==> config.mk <==
export PLATFORM = asap7
export DESIGN_NAME = exception_vector_loader_flat
export DESIGN_NICKNAME = d
export VERILOG_FILES = /design/src/rtl/exception_vector_loader_if.sv /design/src/rtl/exception_vector_loader.sv /design/src/flat_wrapper.sv
export SDC_FILE = /design/constraint.sdc
export NUM_CORES = 1
export LEC_CHECK = 0
export BUFFER_PORTS_ARGS = -buffer_cell BUFx2_ASAP7_75t_R
export CAP_MARGIN = 20
export CORE_MARGIN = 1
export CORE_UTILIZATION = 40
export CORNER = BC
export DETAILED_ROUTE_END_ITERATION = 8
export PLACE_DENSITY = 0.67
export SLEW_MARGIN = 20
export SYNTH_ARGS = -nofsm -noshare
export SYNTH_HDL_FRONTEND = slang
export SYNTH_SLANG_ARGS = --single-unit
==> constraint.sdc <==
# times in ps, capacitances in fF
create_clock -name clk -period 260 [get_ports clk]
set_clock_uncertainty 5 [all_clocks]
set_input_delay 13 -clock clk [delete_from_list [all_inputs] [get_ports clk]]
set_output_delay 13 -clock clk [all_outputs]
set_load 0.5 [all_outputs]
==> src/rtl/exception_vector_loader_if.sv <==
// exception_vector_loader_if: exception request, vector memory read and PC/EPC update signals
interface exception_vector_loader_if;
  logic exc_req;
  logic [1:0] exc_code;
  logic [31:0] pc_in;
  logic [31:0] mem_rdata;
  logic mem_rd;
  logic [31:0] mem_addr;
  logic [31:0] pc_out;
  logic pc_we;
  logic [31:0] epc_out;
  logic epc_we;
  logic [1:0] cause_out;
  logic busy;
  logic drop;
  modport master (
    output exc_req, exc_code, pc_in, mem_rdata,
    input mem_rd, mem_addr, pc_out, pc_we, epc_out, epc_we, cause_out, busy, drop
  );
  modport slave (
    input exc_req, exc_code, pc_in, mem_rdata,
    output mem_rd, mem_addr, pc_out, pc_we, epc_out, epc_we, cause_out, busy, drop
  );
endinterface

==> src/rtl/exception_vector_loader.sv <==
// exception_vector_loader: fetches the handler byte from the vector table and issues one PC/EPC write per exception
module exception_vector_loader #(
  parameter int MEM_LATENCY = 1
) (
  input logic clk,
  input logic reset,
  exception_vector_loader_if.slave bus
);
  typedef enum logic [1:0] {IDLE, ISSUE, WAIT, DONE} state_t;
  state_t state, state_nx;
  logic [3:0] cnt;
  logic [1:0] cause;
  logic [31:0] epc, pc_q, epc_q;
  logic drop_q, valid_req, last_wait, rdata_unused;
  assign valid_req = bus.exc_req && (bus.exc_code != 2'b00);
  assign last_wait = (state == WAIT) && (cnt == 4'd1);
  assign rdata_unused = ^bus.mem_rdata[31:8];
  always_comb begin
    state_nx = state;
    if (state == IDLE && valid_req) state_nx = ISSUE;
    if (state == ISSUE) state_nx = WAIT;
    if (last_wait) state_nx = DONE;
    if (state == DONE) state_nx = IDLE;
  end
  always_ff @(posedge clk or posedge reset) begin
    if (reset) begin
      state <= IDLE;
      cnt <= '0;
      cause <= '0;
      epc <= '0;
      pc_q <= '0;
      epc_q <= '0;
      drop_q <= 1'b0;
    end else begin
      state <= state_nx;
      drop_q <= valid_req && (state != IDLE);
      if (state == IDLE && valid_req) begin
        cause <= bus.exc_code;
        epc <= bus.pc_in - 32'd4;
      end
      if (state == ISSUE) cnt <= 4'(MEM_LATENCY);
      else if (state == WAIT) cnt <= cnt - 4'd1;
      if (last_wait) begin
        pc_q <= {24'h0, bus.mem_rdata[7:0]};
        epc_q <= epc;
      end
    end
  end
  // vector table sits at 0xFD..0xFF, indexed directly by the cause code
  assign bus.mem_rd = (state == ISSUE);
  assign bus.mem_addr = (state == ISSUE || state == WAIT) ? {24'h0, 6'h3F, cause} : 32'h0;
  assign bus.pc_we = (state == DONE);
  assign bus.epc_we = (state == DONE);
  assign bus.busy = (state != IDLE);
  assign bus.drop = drop_q;
  assign bus.pc_out = pc_q;
  assign bus.epc_out = epc_q;
  assign bus.cause_out = cause;
endmodule

==> src/flat_wrapper.sv <==
// flat-port wrapper written by rule: the top's interface ports become plain ports
module exception_vector_loader_flat 
#(
  parameter int MEM_LATENCY = 1
)
  (clk, reset, bus_exc_req, bus_exc_code, bus_pc_in, bus_mem_rdata, bus_mem_rd, bus_mem_addr, bus_pc_out, bus_pc_we, bus_epc_out, bus_epc_we, bus_cause_out, bus_busy, bus_drop);
  exception_vector_loader_if bus_i ();
  input logic clk;
  input logic reset;
  input wire logic [$bits(bus_i.exc_req)-1:0] bus_exc_req;
  input wire logic [$bits(bus_i.exc_code)-1:0] bus_exc_code;
  input wire logic [$bits(bus_i.pc_in)-1:0] bus_pc_in;
  input wire logic [$bits(bus_i.mem_rdata)-1:0] bus_mem_rdata;
  output wire logic [$bits(bus_i.mem_rd)-1:0] bus_mem_rd;
  output wire logic [$bits(bus_i.mem_addr)-1:0] bus_mem_addr;
  output wire logic [$bits(bus_i.pc_out)-1:0] bus_pc_out;
  output wire logic [$bits(bus_i.pc_we)-1:0] bus_pc_we;
  output wire logic [$bits(bus_i.epc_out)-1:0] bus_epc_out;
  output wire logic [$bits(bus_i.epc_we)-1:0] bus_epc_we;
  output wire logic [$bits(bus_i.cause_out)-1:0] bus_cause_out;
  output wire logic [$bits(bus_i.busy)-1:0] bus_busy;
  output wire logic [$bits(bus_i.drop)-1:0] bus_drop;
  assign bus_i.exc_req = bus_exc_req;
  assign bus_i.exc_code = bus_exc_code;
  assign bus_i.pc_in = bus_pc_in;
  assign bus_i.mem_rdata = bus_mem_rdata;
  assign bus_mem_rd = bus_i.mem_rd;
  assign bus_mem_addr = bus_i.mem_addr;
  assign bus_pc_out = bus_i.pc_out;
  assign bus_pc_we = bus_i.pc_we;
  assign bus_epc_out = bus_i.epc_out;
  assign bus_epc_we = bus_i.epc_we;
  assign bus_cause_out = bus_i.cause_out;
  assign bus_busy = bus_i.busy;
  assign bus_drop = bus_i.drop;
  exception_vector_loader #(.MEM_LATENCY(MEM_LATENCY)) u_core (.clk(clk), .reset(reset), .bus(bus_i));
endmodule
==> results of run 1 <==
metrics by stage:
step	hold slack (ps)	power (mW)	std cells	util
2_1_floorplan	8.42	1.64	574	-
3_3_place_gp	24.2	1.86	700	0.480
3_5_place_dp	24.5	1.87	700	0.480
4_1_cts	0.00595	2.20	802	0.531
5_1_grt	1.06	2.28	806	0.533
6_report	3.79	2.19	806	0.533
flip-flops by register name, summed over array words and instances (netlist names):
| name | flops |
|---|---|
| u_core.bus.cause_out | 2 |
| u_core.bus.drop | 1 |
| u_core.bus.epc_out | 32 |
| u_core.bus.pc_out | 8 |
| u_core.cnt | 4 |
| u_core.epc | 32 |
| u_core.state | 2 |
final timing paths:
| kind | from | end | slack (ps) | cells past startpoint |
|---|---|---|---|---|
| worst max-delay path | u_core.state[1] | u_core.epc[28] | 46 | 5 |
| worst min-delay path | bus_pc_in[31] | u_core.epc[31] | 4 | 5 |
| worst max register to register | u_core.state[1] | u_core.epc[28] | 46 | 5 |
| worst min register to register | u_core.epc[18] | u_core.epc[18] | 35 | 1 |
| max in group asynchronous | reset | u_core.epc[23] | 161 | 6 |
| min in group asynchronous | reset | u_core.bus.epc_out[16] | 10 | 5 |
power breakdown:
group	switching (mW)	total [mW]	internal, mW
combinational	0.429	0.968	0.539
clock	0.167	0.297	0.131
sequential	0.132	0.928	0.796
cells by family after synthesis:
group / count (synthesis) / share of synthesized area
other: 2 / 0.00139
flip-flops: 81 / 0.488
AND/OR/NAND/NOR: 129 / 0.189
AO/OA/AOI/OAI: 96 / 0.164
XOR/XNOR: 14 / 0.0361
buffers and inverters: 125 / 0.121
cell usage in the layout (no fill, tap or decap), types with 9 or more instances in the layout:
cell,netlist,final
AOI21x1,12,12
NAND2x1,58,58
BUFx4,0,9
OA21x2,61,61
OR4x1,10,10
INVx1,52,51
OAI21x1,10,10
AND3x1,13,13
XNOR2x2,10,10
TIELOx1,1,48
BUFx2,72,190
OR2x2,15,15
TIEHIx1,1,81
DFFASRHQNx1,81,81
per-layer routing:
metal	GRT usage	part of all wire
M2	0.157	0.35
M3	0.154	0.49
M4	0.0300	0.098
M5	0.0397	0.061
M6	0	0
M7	0	0
timing repair:
action / CTS / global route
hold buffers: 86 / 4
resized for setup: 0 / 0
hold endpoints to repair: 72 / 5
worst max-delay path, cell delays in order, from the launching register on:
cell and delay, ps:
DFFASRHQNx1 44, BUFx3 26, AND3x1 55, AND2x2 36, AOI22x1 10, BUFx2 15
final cells by class:
class | instances | area [um^2]
clock buffer | 12 | 1.34
clock inverter | 4 | 0.321
fill | 819 | 72.4
inverter | 52 | 2.29
multi-input combinational | 239 | 24.8
sequential | 81 | 30.7
tap | 92 | 2.68
tie | 129 | 5.64
timing repair buffer | 197 | 14.7
==> key figures, run 1 <==
Outcome
  • Outcome: finished clean

CTS
  • Max Buffers Root-to-Sink: 2
  • H-tree levels: 3
  • CTS Buf Count: 9
  • CTS clk-pin slew, worst paths: 18 ps
  • Worst skew pair latency: 48 ps
  • CTS tree: built
  • CTS root buf: BUFx4
  • Setup Buffers After CTS: 0
  • # clock sinks: 81

GRT
  • Total gr overflow: 0
  • Wire length of the first global-routing pass: 2.10 mm
  • Gr usage total: 0.0775
  • Largest net degree at the start of global routing: 53
  • Vias in the first global route: 4524

STA
  • Tightest Pin Transition: 127 ps
  • Share of the clock period used by the worst path: 0.822
  • Slew Limit Headroom: 0.603
  • RSZ-0062 raised after global routing: false
  • Final WS setup: 46.2 ps
  • Count of pins over their slew limit: 0
  • Min Tclk post-route: 214 ps
  • Final setup vio count: 0
  • Final Hold Viols: 0
  • Fmax: 4.68 GHz
  • Sum Neg Setup Slack: 0 ps

Synthesis
  • Main area contributors after synthesis: DFFASRHQNx1 (49%), OA21x2 (9.9%), BUFx2 (8.3%)
  • Fraction of registers with async set/reset: 1.00
  • Synth cell types: 32
  • Mapped Area: 62.9 um^2
  • Most frequent cell after synthesis: DFFASRHQNx1
  • Flops & latches, synth: 81
  • Avg Inst Size Synth: 0.141 um^2
  • Main synth FF type: DFFASRHQNx1
  • Top-area cell type share of the netlist area: 0.488
  • Commonest cells in the synthesized netlist: DFFASRHQNx1 (81), BUFx2 (72), OA21x2 (61), NAND2x1 (58), INVx1 (52)
  • Post-synth top area cell: DFFASRHQNx1
  • Sequential fraction of the synthesis area: 0.488
  • Yosys Warn Count: 1
  • Post-Synthesis Cells: 447

Pwr
  • Leak pwr: 41.6 nW
  • PwrDens: 26600 mW/mm^2
  • Max VDD drop: 4.80 mV

Floorplanning
  • Placement row count: 46
  • I/O pins: 172
  • Core area: 155 um^2
  • Initial core utilization: 0.406
  • Die outline height: 14.5 um
  • Die W: 14.5 um
  • Die area: 212 um^2

Critical path
  • Critical path launch point type: flip-flop
  • Req. time, crit path: 290 ps
  • Crit path capture type: flip-flop
  • Critical path class: reg2reg
  • CP Max Fanout: 21
  • Crit path arrival time: 243 ps

Placement
  • HPWL after detailed placement: 928 um
  • Port-buffer cells: 99
  • Placer Congestion: 0.538
  • Pre-CTS setup slack: 41.3 ps
  • Placed Area: 74.3 um^2

Cells and area
  • Final instance area: 82.5 um^2
  • Area growth syn-to-layout: 31.1%
  • Layout cell share with drive strength beyond 1: 0.447
  • Layout Nets: 778
  • Diode count: 0

Worst hold path
  • Tightest Hold Check Type: in2reg

Detailed routing
  • DRT Pass-1 Iters: 4
  • Post-route DRC: 0
  • M4 wire length: 129 um
  • M3 routed WL: 640 um
  • WL M2: 461 um
  • 1st-iter DRT viols: 73
  • DRT antenna net count: 0
  • DR WL/cell: 1.63 um
  • Vias: 4654
  • Post-Route WL: 1.31 mm
  • Routed vias/inst: 5.77

Job
  • Max Cap Viol: 0
(Power assumes the default switching activity.)
==> inputs of run 2 (changes only) <==
--- a/config.mk
+++ b/config.mk
@@ -11,7 +11,7 @@
 export CORE_UTILIZATION = 40
 export CORNER = BC
 export DETAILED_ROUTE_END_ITERATION = 8
-export PLACE_DENSITY = 0.67
+export PLACE_DENSITY = 0.69
 export SLEW_MARGIN = 20
 export SYNTH_ARGS = -nofsm -noshare
 export SYNTH_HDL_FRONTEND = slang
==> constraint.sdc (replaced) <==
# times in ps, capacitances in fF
create_clock -name clk -period 180 [get_ports clk]
set_clock_uncertainty 5 [all_clocks]
set_input_delay 9 -clock clk [delete_from_list [all_inputs] [get_ports clk]]
set_output_delay 9 -clock clk [all_outputs]
set_load 0.5 [all_outputs]
==> run 2 against run 1 <==
  * The run now ends with negative setup slack unresolved
  * Cell count rose by 5.8%
  * Maximum frequency rose by 15%
  * Power rose by 58%
  * Via count rose by 7.5%
  * Hold slack got worse by 1.7 ps
  * Count of clock-buffer cells in the layout fell by 1
  * Largest cell class unchanged
==> key figures, run 2 (same netlist as run 1, synthesis figures left out) <==
Outcome
  • Outcome: finished with violations
  • Failing checks: negative setup slack

Cells and area
  • Area growth syn-to-layout: 42.1%
  • Commonest cells after routing, fill and taps aside: BUFx2 (169), DFFASRHQNx1 (81), TIEHIx1 (81), OA21x2 (61), NAND2x1 (58)
  • Layout Nets: 826
  • Layout cell share with drive strength beyond 1: 0.484
  • Most common cell after layout, fill and taps aside: BUFx2
  • Post-layout util: 0.577
  • Final instance area: 89.4 um^2
  • Diode count: 0

Placement
  • Pre-CTS setup slack: -14.2 ps
  • Placer Congestion: 0.538
  • Port-buffer cells: 99
  • HPWL after detailed placement: 1.01 mm
  • Placed Area: 78.0 um^2

Detailed routing
  • Routed vias/inst: 5.87
  • DR WL/cell: 1.73 um
  • Post-Route WL: 1.48 mm
  • DRT Pass-1 Iters: 2
  • Post-route DRC: 0
  • 1st-iter DRT viols: 74
  • Vias: 5004
  • DRT antenna net count: 0
  • M3 routed WL: 727 um
  • M4 wire length: 132 um
  • WL M2: 530 um

Critical path
  • R2R depth: 6
  • CP Max Fanout: 20
  • Crit path capture type: flip-flop
  • Crit path arrival time: 215 ps
  • R2R Path End: u_core.epc[19]
  • Req. time, crit path: 209 ps
  • Critical path class: reg2reg
  • RR Startpoint: u_core.state[1]
  • Critical path launch point type: flip-flop
  • Reg2reg setup slack: -6 ps

STA
  • Hold slack: 2.05 ps
  • Final setup vio count: 18
  • Sum Neg Setup Slack: -51.6 ps
  • Count of pins over their slew limit: 0
  • Min Tclk post-route: 186 ps
  • Fmax: 5.38 GHz
  • RSZ-0062 raised after global routing: true
  • Tightest Pin Transition: 65.5 ps
  • Share of the clock period used by the worst path: 1.03
  • Slew Limit Headroom: 0.795
  • Final WS setup: -5.94 ps
  • Final Hold Viols: 0

GRT
  • Wire length of the first global-routing pass: 2.24 mm
  • Vias in the first global route: 4819
  • Total gr overflow: 0
  • Largest net degree at the start of global routing: 32
  • Gr usage total: 0.0830

Pwr
  • Clock Power Share: 0.120
  • Net switching power: 1.13 mW
  • Reg power frac: 0.383
  • Max VDD drop: 8.82 mV
  • Internal: 2.34 mW
  • Leak pwr: 49.8 nW
  • Comb power frac: 0.497
  • Net Sw Frac: 0.326
  • PwrDens: 38800 mW/mm^2

Worst hold path
  • Hold Startpoint: bus_pc_in[14]
  • Min-Delay Path Depth: 5
  • Tightest Hold Check Type: in2reg
  • Hold endpoint: u_core.epc[15]

Job
  • Max Cap Viol: 0

Floorplanning
  • Die area: 212 um^2
  • Die outline height: 14.5 um
  • Die W: 14.5 um
  • Placement row count: 46
  • I/O pins: 172
  • Core area: 155 um^2
  • Initial core utilization: 0.406

CTS
  • CTS Buf Count: 9
  • H-tree levels: 3
  • Worst skew pair latency: 47 ps
  • CTS tree: built
  • CTS root buf: BUFx4
  • # clock sinks: 81
  • CTS clk-pin slew, worst paths: 18 ps
  • Max Buffers Root-to-Sink: 2
[run 2: metrics by stage]
| step | cells | power [mW] |
|---|---|---|
| 5_1_grt | 853 | 3.60 |
| 3_5_place_dp | 735 | 2.77 |
| 6_report | 853 | 3.47 |
| 4_1_cts | 830 | 3.29 |
| 3_3_place_gp | 735 | 2.75 |
| 2_1_floorplan | 574 | 2.42 |
[run 2: final cells by class]
class | instances | area [um^2]
clock inverter | 4 | 0.335
tie | 129 | 5.64
tap | 92 | 2.68
inverter | 52 | 2.30
timing repair buffer | 244 | 21.2
fill | 826 | 65.5
clock buffer | 11 | 1.22
multi-input combinational | 240 | 25.3
sequential | 81 | 30.7
[run 2: metal layers]
layer,GRT usage,up-vias,share of wire
M1,-,1886,-
M2,0.169,2734,0.36
M3,0.171,296,0.49
M4,0.0261,88,0.089
M5,0.0405,0,0.058
M6,0,0,0
M7,0,-,0
[run 2: critical path: stages (launching register included)]
cell and delay, ps:
DFFASRHQNx1 50, BUFx6f 18, BUFx3 18, NAND3x2 22
BUFx12f 20, OR3x1 14, OA21x2 15
[run 2: worst max path at each step]
stage          depth (start not counted)  slack [ps]       startpoint               to
4_1_cts                                4          -5  u_core.state[1]  bus_mem_addr[0]
5_1_grt                                6         -13  u_core.state[1]   u_core.epc[19]
2_1_floorplan                          5          -3     bus_pc_in[3]   u_core.epc[31]
6_report                               6          -6  u_core.state[1]   u_core.epc[19]
3_5_place_dp                           7         -14     bus_pc_in[3]   u_core.epc[26]
3_3_place_gp                           7         -12     bus_pc_in[3]   u_core.epc[26]
[run 2: power groups by stage]
stage / clock network [mW] / logic, mW / registers, mW
global route: 0.445 / 1.81 / 1.34
global placement: 0 / 1.40 / 1.35
finish: 0.418 / 1.73 / 1.33
CTS: 0.422 / 1.53 / 1.34
floorplan: 0 / 1.07 / 1.35
detailed placement: 0 / 1.41 / 1.36
[run 2: timing repair]
item	CTS	global route
setup endpoints to repair	45	72
gates cloned	1	8
endpoints found under the hold margin	60	7
resized for setup	5	21
hold buffers	73	3
pin swaps	2	2
setup buffers	6	12
==> inputs of run 3 (changes only) <==
--- a/config.mk
+++ b/config.mk
@@ -11,7 +11,7 @@
 export CORE_UTILIZATION = 40
 export CORNER = BC
 export DETAILED_ROUTE_END_ITERATION = 8
-export PLACE_DENSITY = 0.69
+export PLACE_DENSITY_LB_ADDON = 0.3
 export SLEW_MARGIN = 20
 export SYNTH_ARGS = -nofsm -noshare
 export SYNTH_HDL_FRONTEND = slang
==> run 3 against run 2 <==
  * Highest routed layer unchanged
  * The flow still finishes with violations (negative setup slack)
  * Sequential power about the same
  * Via count decreased by 1.1%
  * Cell area decreased by 0.67%
  * Global-route usage decreased by 0.10 points
  * First-iteration DRC count increased by 27%
  * Sequential share of layout area increased by 0.23 points
  * Die area unchanged
==> key figures, run 3 (same netlist as run 1, synthesis figures left out) <==
Outcome
  • Outcome: finished with violations
  • Failing checks: negative setup slack

STA
  • RSZ-0062 raised after global routing: true
  • Fmax: 5.47 GHz
  • Count of pins over their slew limit: 0
  • Final Hold Viols: 0
  • Min Tclk post-route: 183 ps
  • Tightest Pin Transition: 73.3 ps
  • Final WS setup: -2.83 ps
  • Share of the clock period used by the worst path: 1.02
  • Slew Limit Headroom: 0.771
  • Final setup vio count: 28

Floorplanning
  • Die area: 212 um^2
  • Placement row count: 46
  • Die W: 14.5 um
  • Core area: 155 um^2
  • I/O pins: 172
  • Initial core utilization: 0.406
  • Die outline height: 14.5 um

Critical path
  • Delay-heaviest family, CP: simple AND/OR/NAND/NOR gates
  • CP max stage delay: 50 ps
  • Crit path arrival time: 212 ps
  • Critical path launch point type: flip-flop
  • Crit path capture type: flip-flop
  • CP Max Fanout: 6
  • CP Buf/Inv Count: 3
  • Req. time, crit path: 210 ps
  • Most frequent CP cell: BUFx6f
  • Critical path's slowest cell: DFFASRHQNx1
  • CP Cell Sequence: INVx2, AND2x4, AND5x2, BUFx6f, BUFx6f, OA21x2
  • Critical path class: reg2reg

Cells and area
  • Most common cell after layout, fill and taps aside: BUFx2
  • Commonest cells after routing, fill and taps aside: BUFx2 (168), DFFASRHQNx1 (81), TIEHIx1 (81), OA21x2 (61), NAND2x1 (56)
  • Diode count: 0
  • Layout Nets: 825
  • Layout cell share with drive strength beyond 1: 0.488
  • Area growth syn-to-layout: 41.1%
  • Final Non-Filler Cells: 853

Placement
  • Port-buffer cells: 99
  • Pre-CTS setup slack: -11.0 ps
  • Placer Congestion: 0.560
  • HPWL after detailed placement: 1.03 mm
  • Cell total after placement: 740

Pwr
  • PwrDens: 38700 mW/mm^2
  • Max VDD drop: 9.20 mV
  • Leak pwr: 48.5 nW

CTS
  • Max Buffers Root-to-Sink: 2
  • CTS root buf: BUFx4
  • CTS Buf Count: 9
  • H-tree levels: 3
  • # clock sinks: 81
  • Worst skew pair latency: 49 ps
  • CTS tree: built
  • CTS clk-pin slew, worst paths: 19 ps

GRT
  • Total gr overflow: 0
  • Vias in the first global route: 4800
  • Global routing M2 resource utilization: 0.162
  • Largest net degree at the start of global routing: 33
  • M4 Resource Use GR: 0.0257
  • Gr usage total: 0.0820
  • Most Crowded Layer GR: M3
  • Wire length of the first global-routing pass: 2.22 mm
  • Grt M3 use: 0.172

Worst hold path
  • Tightest Hold Check Type: in2reg

Detailed routing
  • DRT Pass-1 Iters: 3
  • DRT antenna net count: 0
  • Routed vias/inst: 5.80
  • DR WL/cell: 1.70 um
  • Post-Route WL: 1.45 mm
  • Post-route DRC: 0
  • 1st-iter DRT viols: 94
  • Vias: 4951

Job
  • Max Cap Viol: 0
run 3: changes by cell type in the layout (fill, tap and decap cells not counted), moves of 2 or more:
cell     before  now
BUFx10        2    0
BUFx12f       3    0
BUFx16f       2    0
BUFx3        55   52
BUFx6f       13   23
BUFx8         0    2
NAND2x1      58   56
NAND2x2       0    2
run 3: routing by layer:
layer	vias up	routed length, um	share of wire
M4	86	132	0.091
M7	-	0	0
M3	295	726	0.50
M2	2685	504	0.35
M6	0	0	0
M5	0	82	0.057
M1	1885	-	-
run 3: per-stage QoR:
stage | utilization | hold slack (ps) | setup TNS [ps] | cell area (um^2) | power (mW)
floorplan | - | 4.42 | -4.17 | 69.3 | 2.42
global placement | 0.505 | 19.0 | -65.0 | 78.2 | 2.76
detailed placement | 0.505 | 18.6 | -77.8 | 78.2 | 2.78
CTS | 0.560 | 0.0563 | -13.3 | 86.7 | 3.31
global route | 0.573 | 0.199 | -213 | 88.8 | 3.57
finish | 0.573 | 2.55 | -40.4 | 88.8 | 3.44
run 3: timing repair:
| action | 4_1_cts | 5_1_grt |
|---|---|---|
| hold endpoints to repair | 60 | 0 |
| setup endpoints to repair | 30 | 71 |
| setup buffers | 6 | 7 |
| hold buffers | 78 | 0 |
| resized for setup | 11 | 31 |
| pin swaps | 2 | 3 |
| gates cloned | 1 | 5 |
run 3: final timing paths:
path,to,slack (ps),cells after the start,start
worst max-delay path,u_core.bus.epc_out[25],-3,6,u_core.state[1]
worst min-delay path,u_core.epc[15],3,5,bus_pc_in[14]
worst max register to register,u_core.bus.epc_out[25],-3,6,u_core.state[1]
worst min register to register,u_core.epc[6],36,1,u_core.epc[6]
max in group asynchronous,u_core.epc[0],131,6,reset
min in group asynchronous,u_core.epc[16],12,6,reset
run 3: final cells by class:
| cell class | count | area [um^2] |
|---|---|---|
| inverters | 52 | 2.35 |
| fillers | 794 | 66.1 |
| tie cells | 129 | 5.64 |
| well taps | 92 | 2.68 |
| clock inverters | 5 | 0.656 |
| repair buffers | 243 | 20.1 |
| flip-flops and latches | 81 | 30.7 |
| multi-input cells | 240 | 25.4 |
| clock buffers | 11 | 1.27 |
run 3: tightest hold or removal path, cell delays in order:
cell,delay (ps)
BUFx2,12
BUFx3,15
OAI21x1,9
AND3x1,18
AOI21x1,6
run 3: report_power, final:
part | switching [mW] | internal, mW | leakage (nW)
sequential | 0.194 | 1.15 | 9.99
clock | 0.252 | 0.188 | 1.33
combinational | 0.695 | 0.961 | 37.1
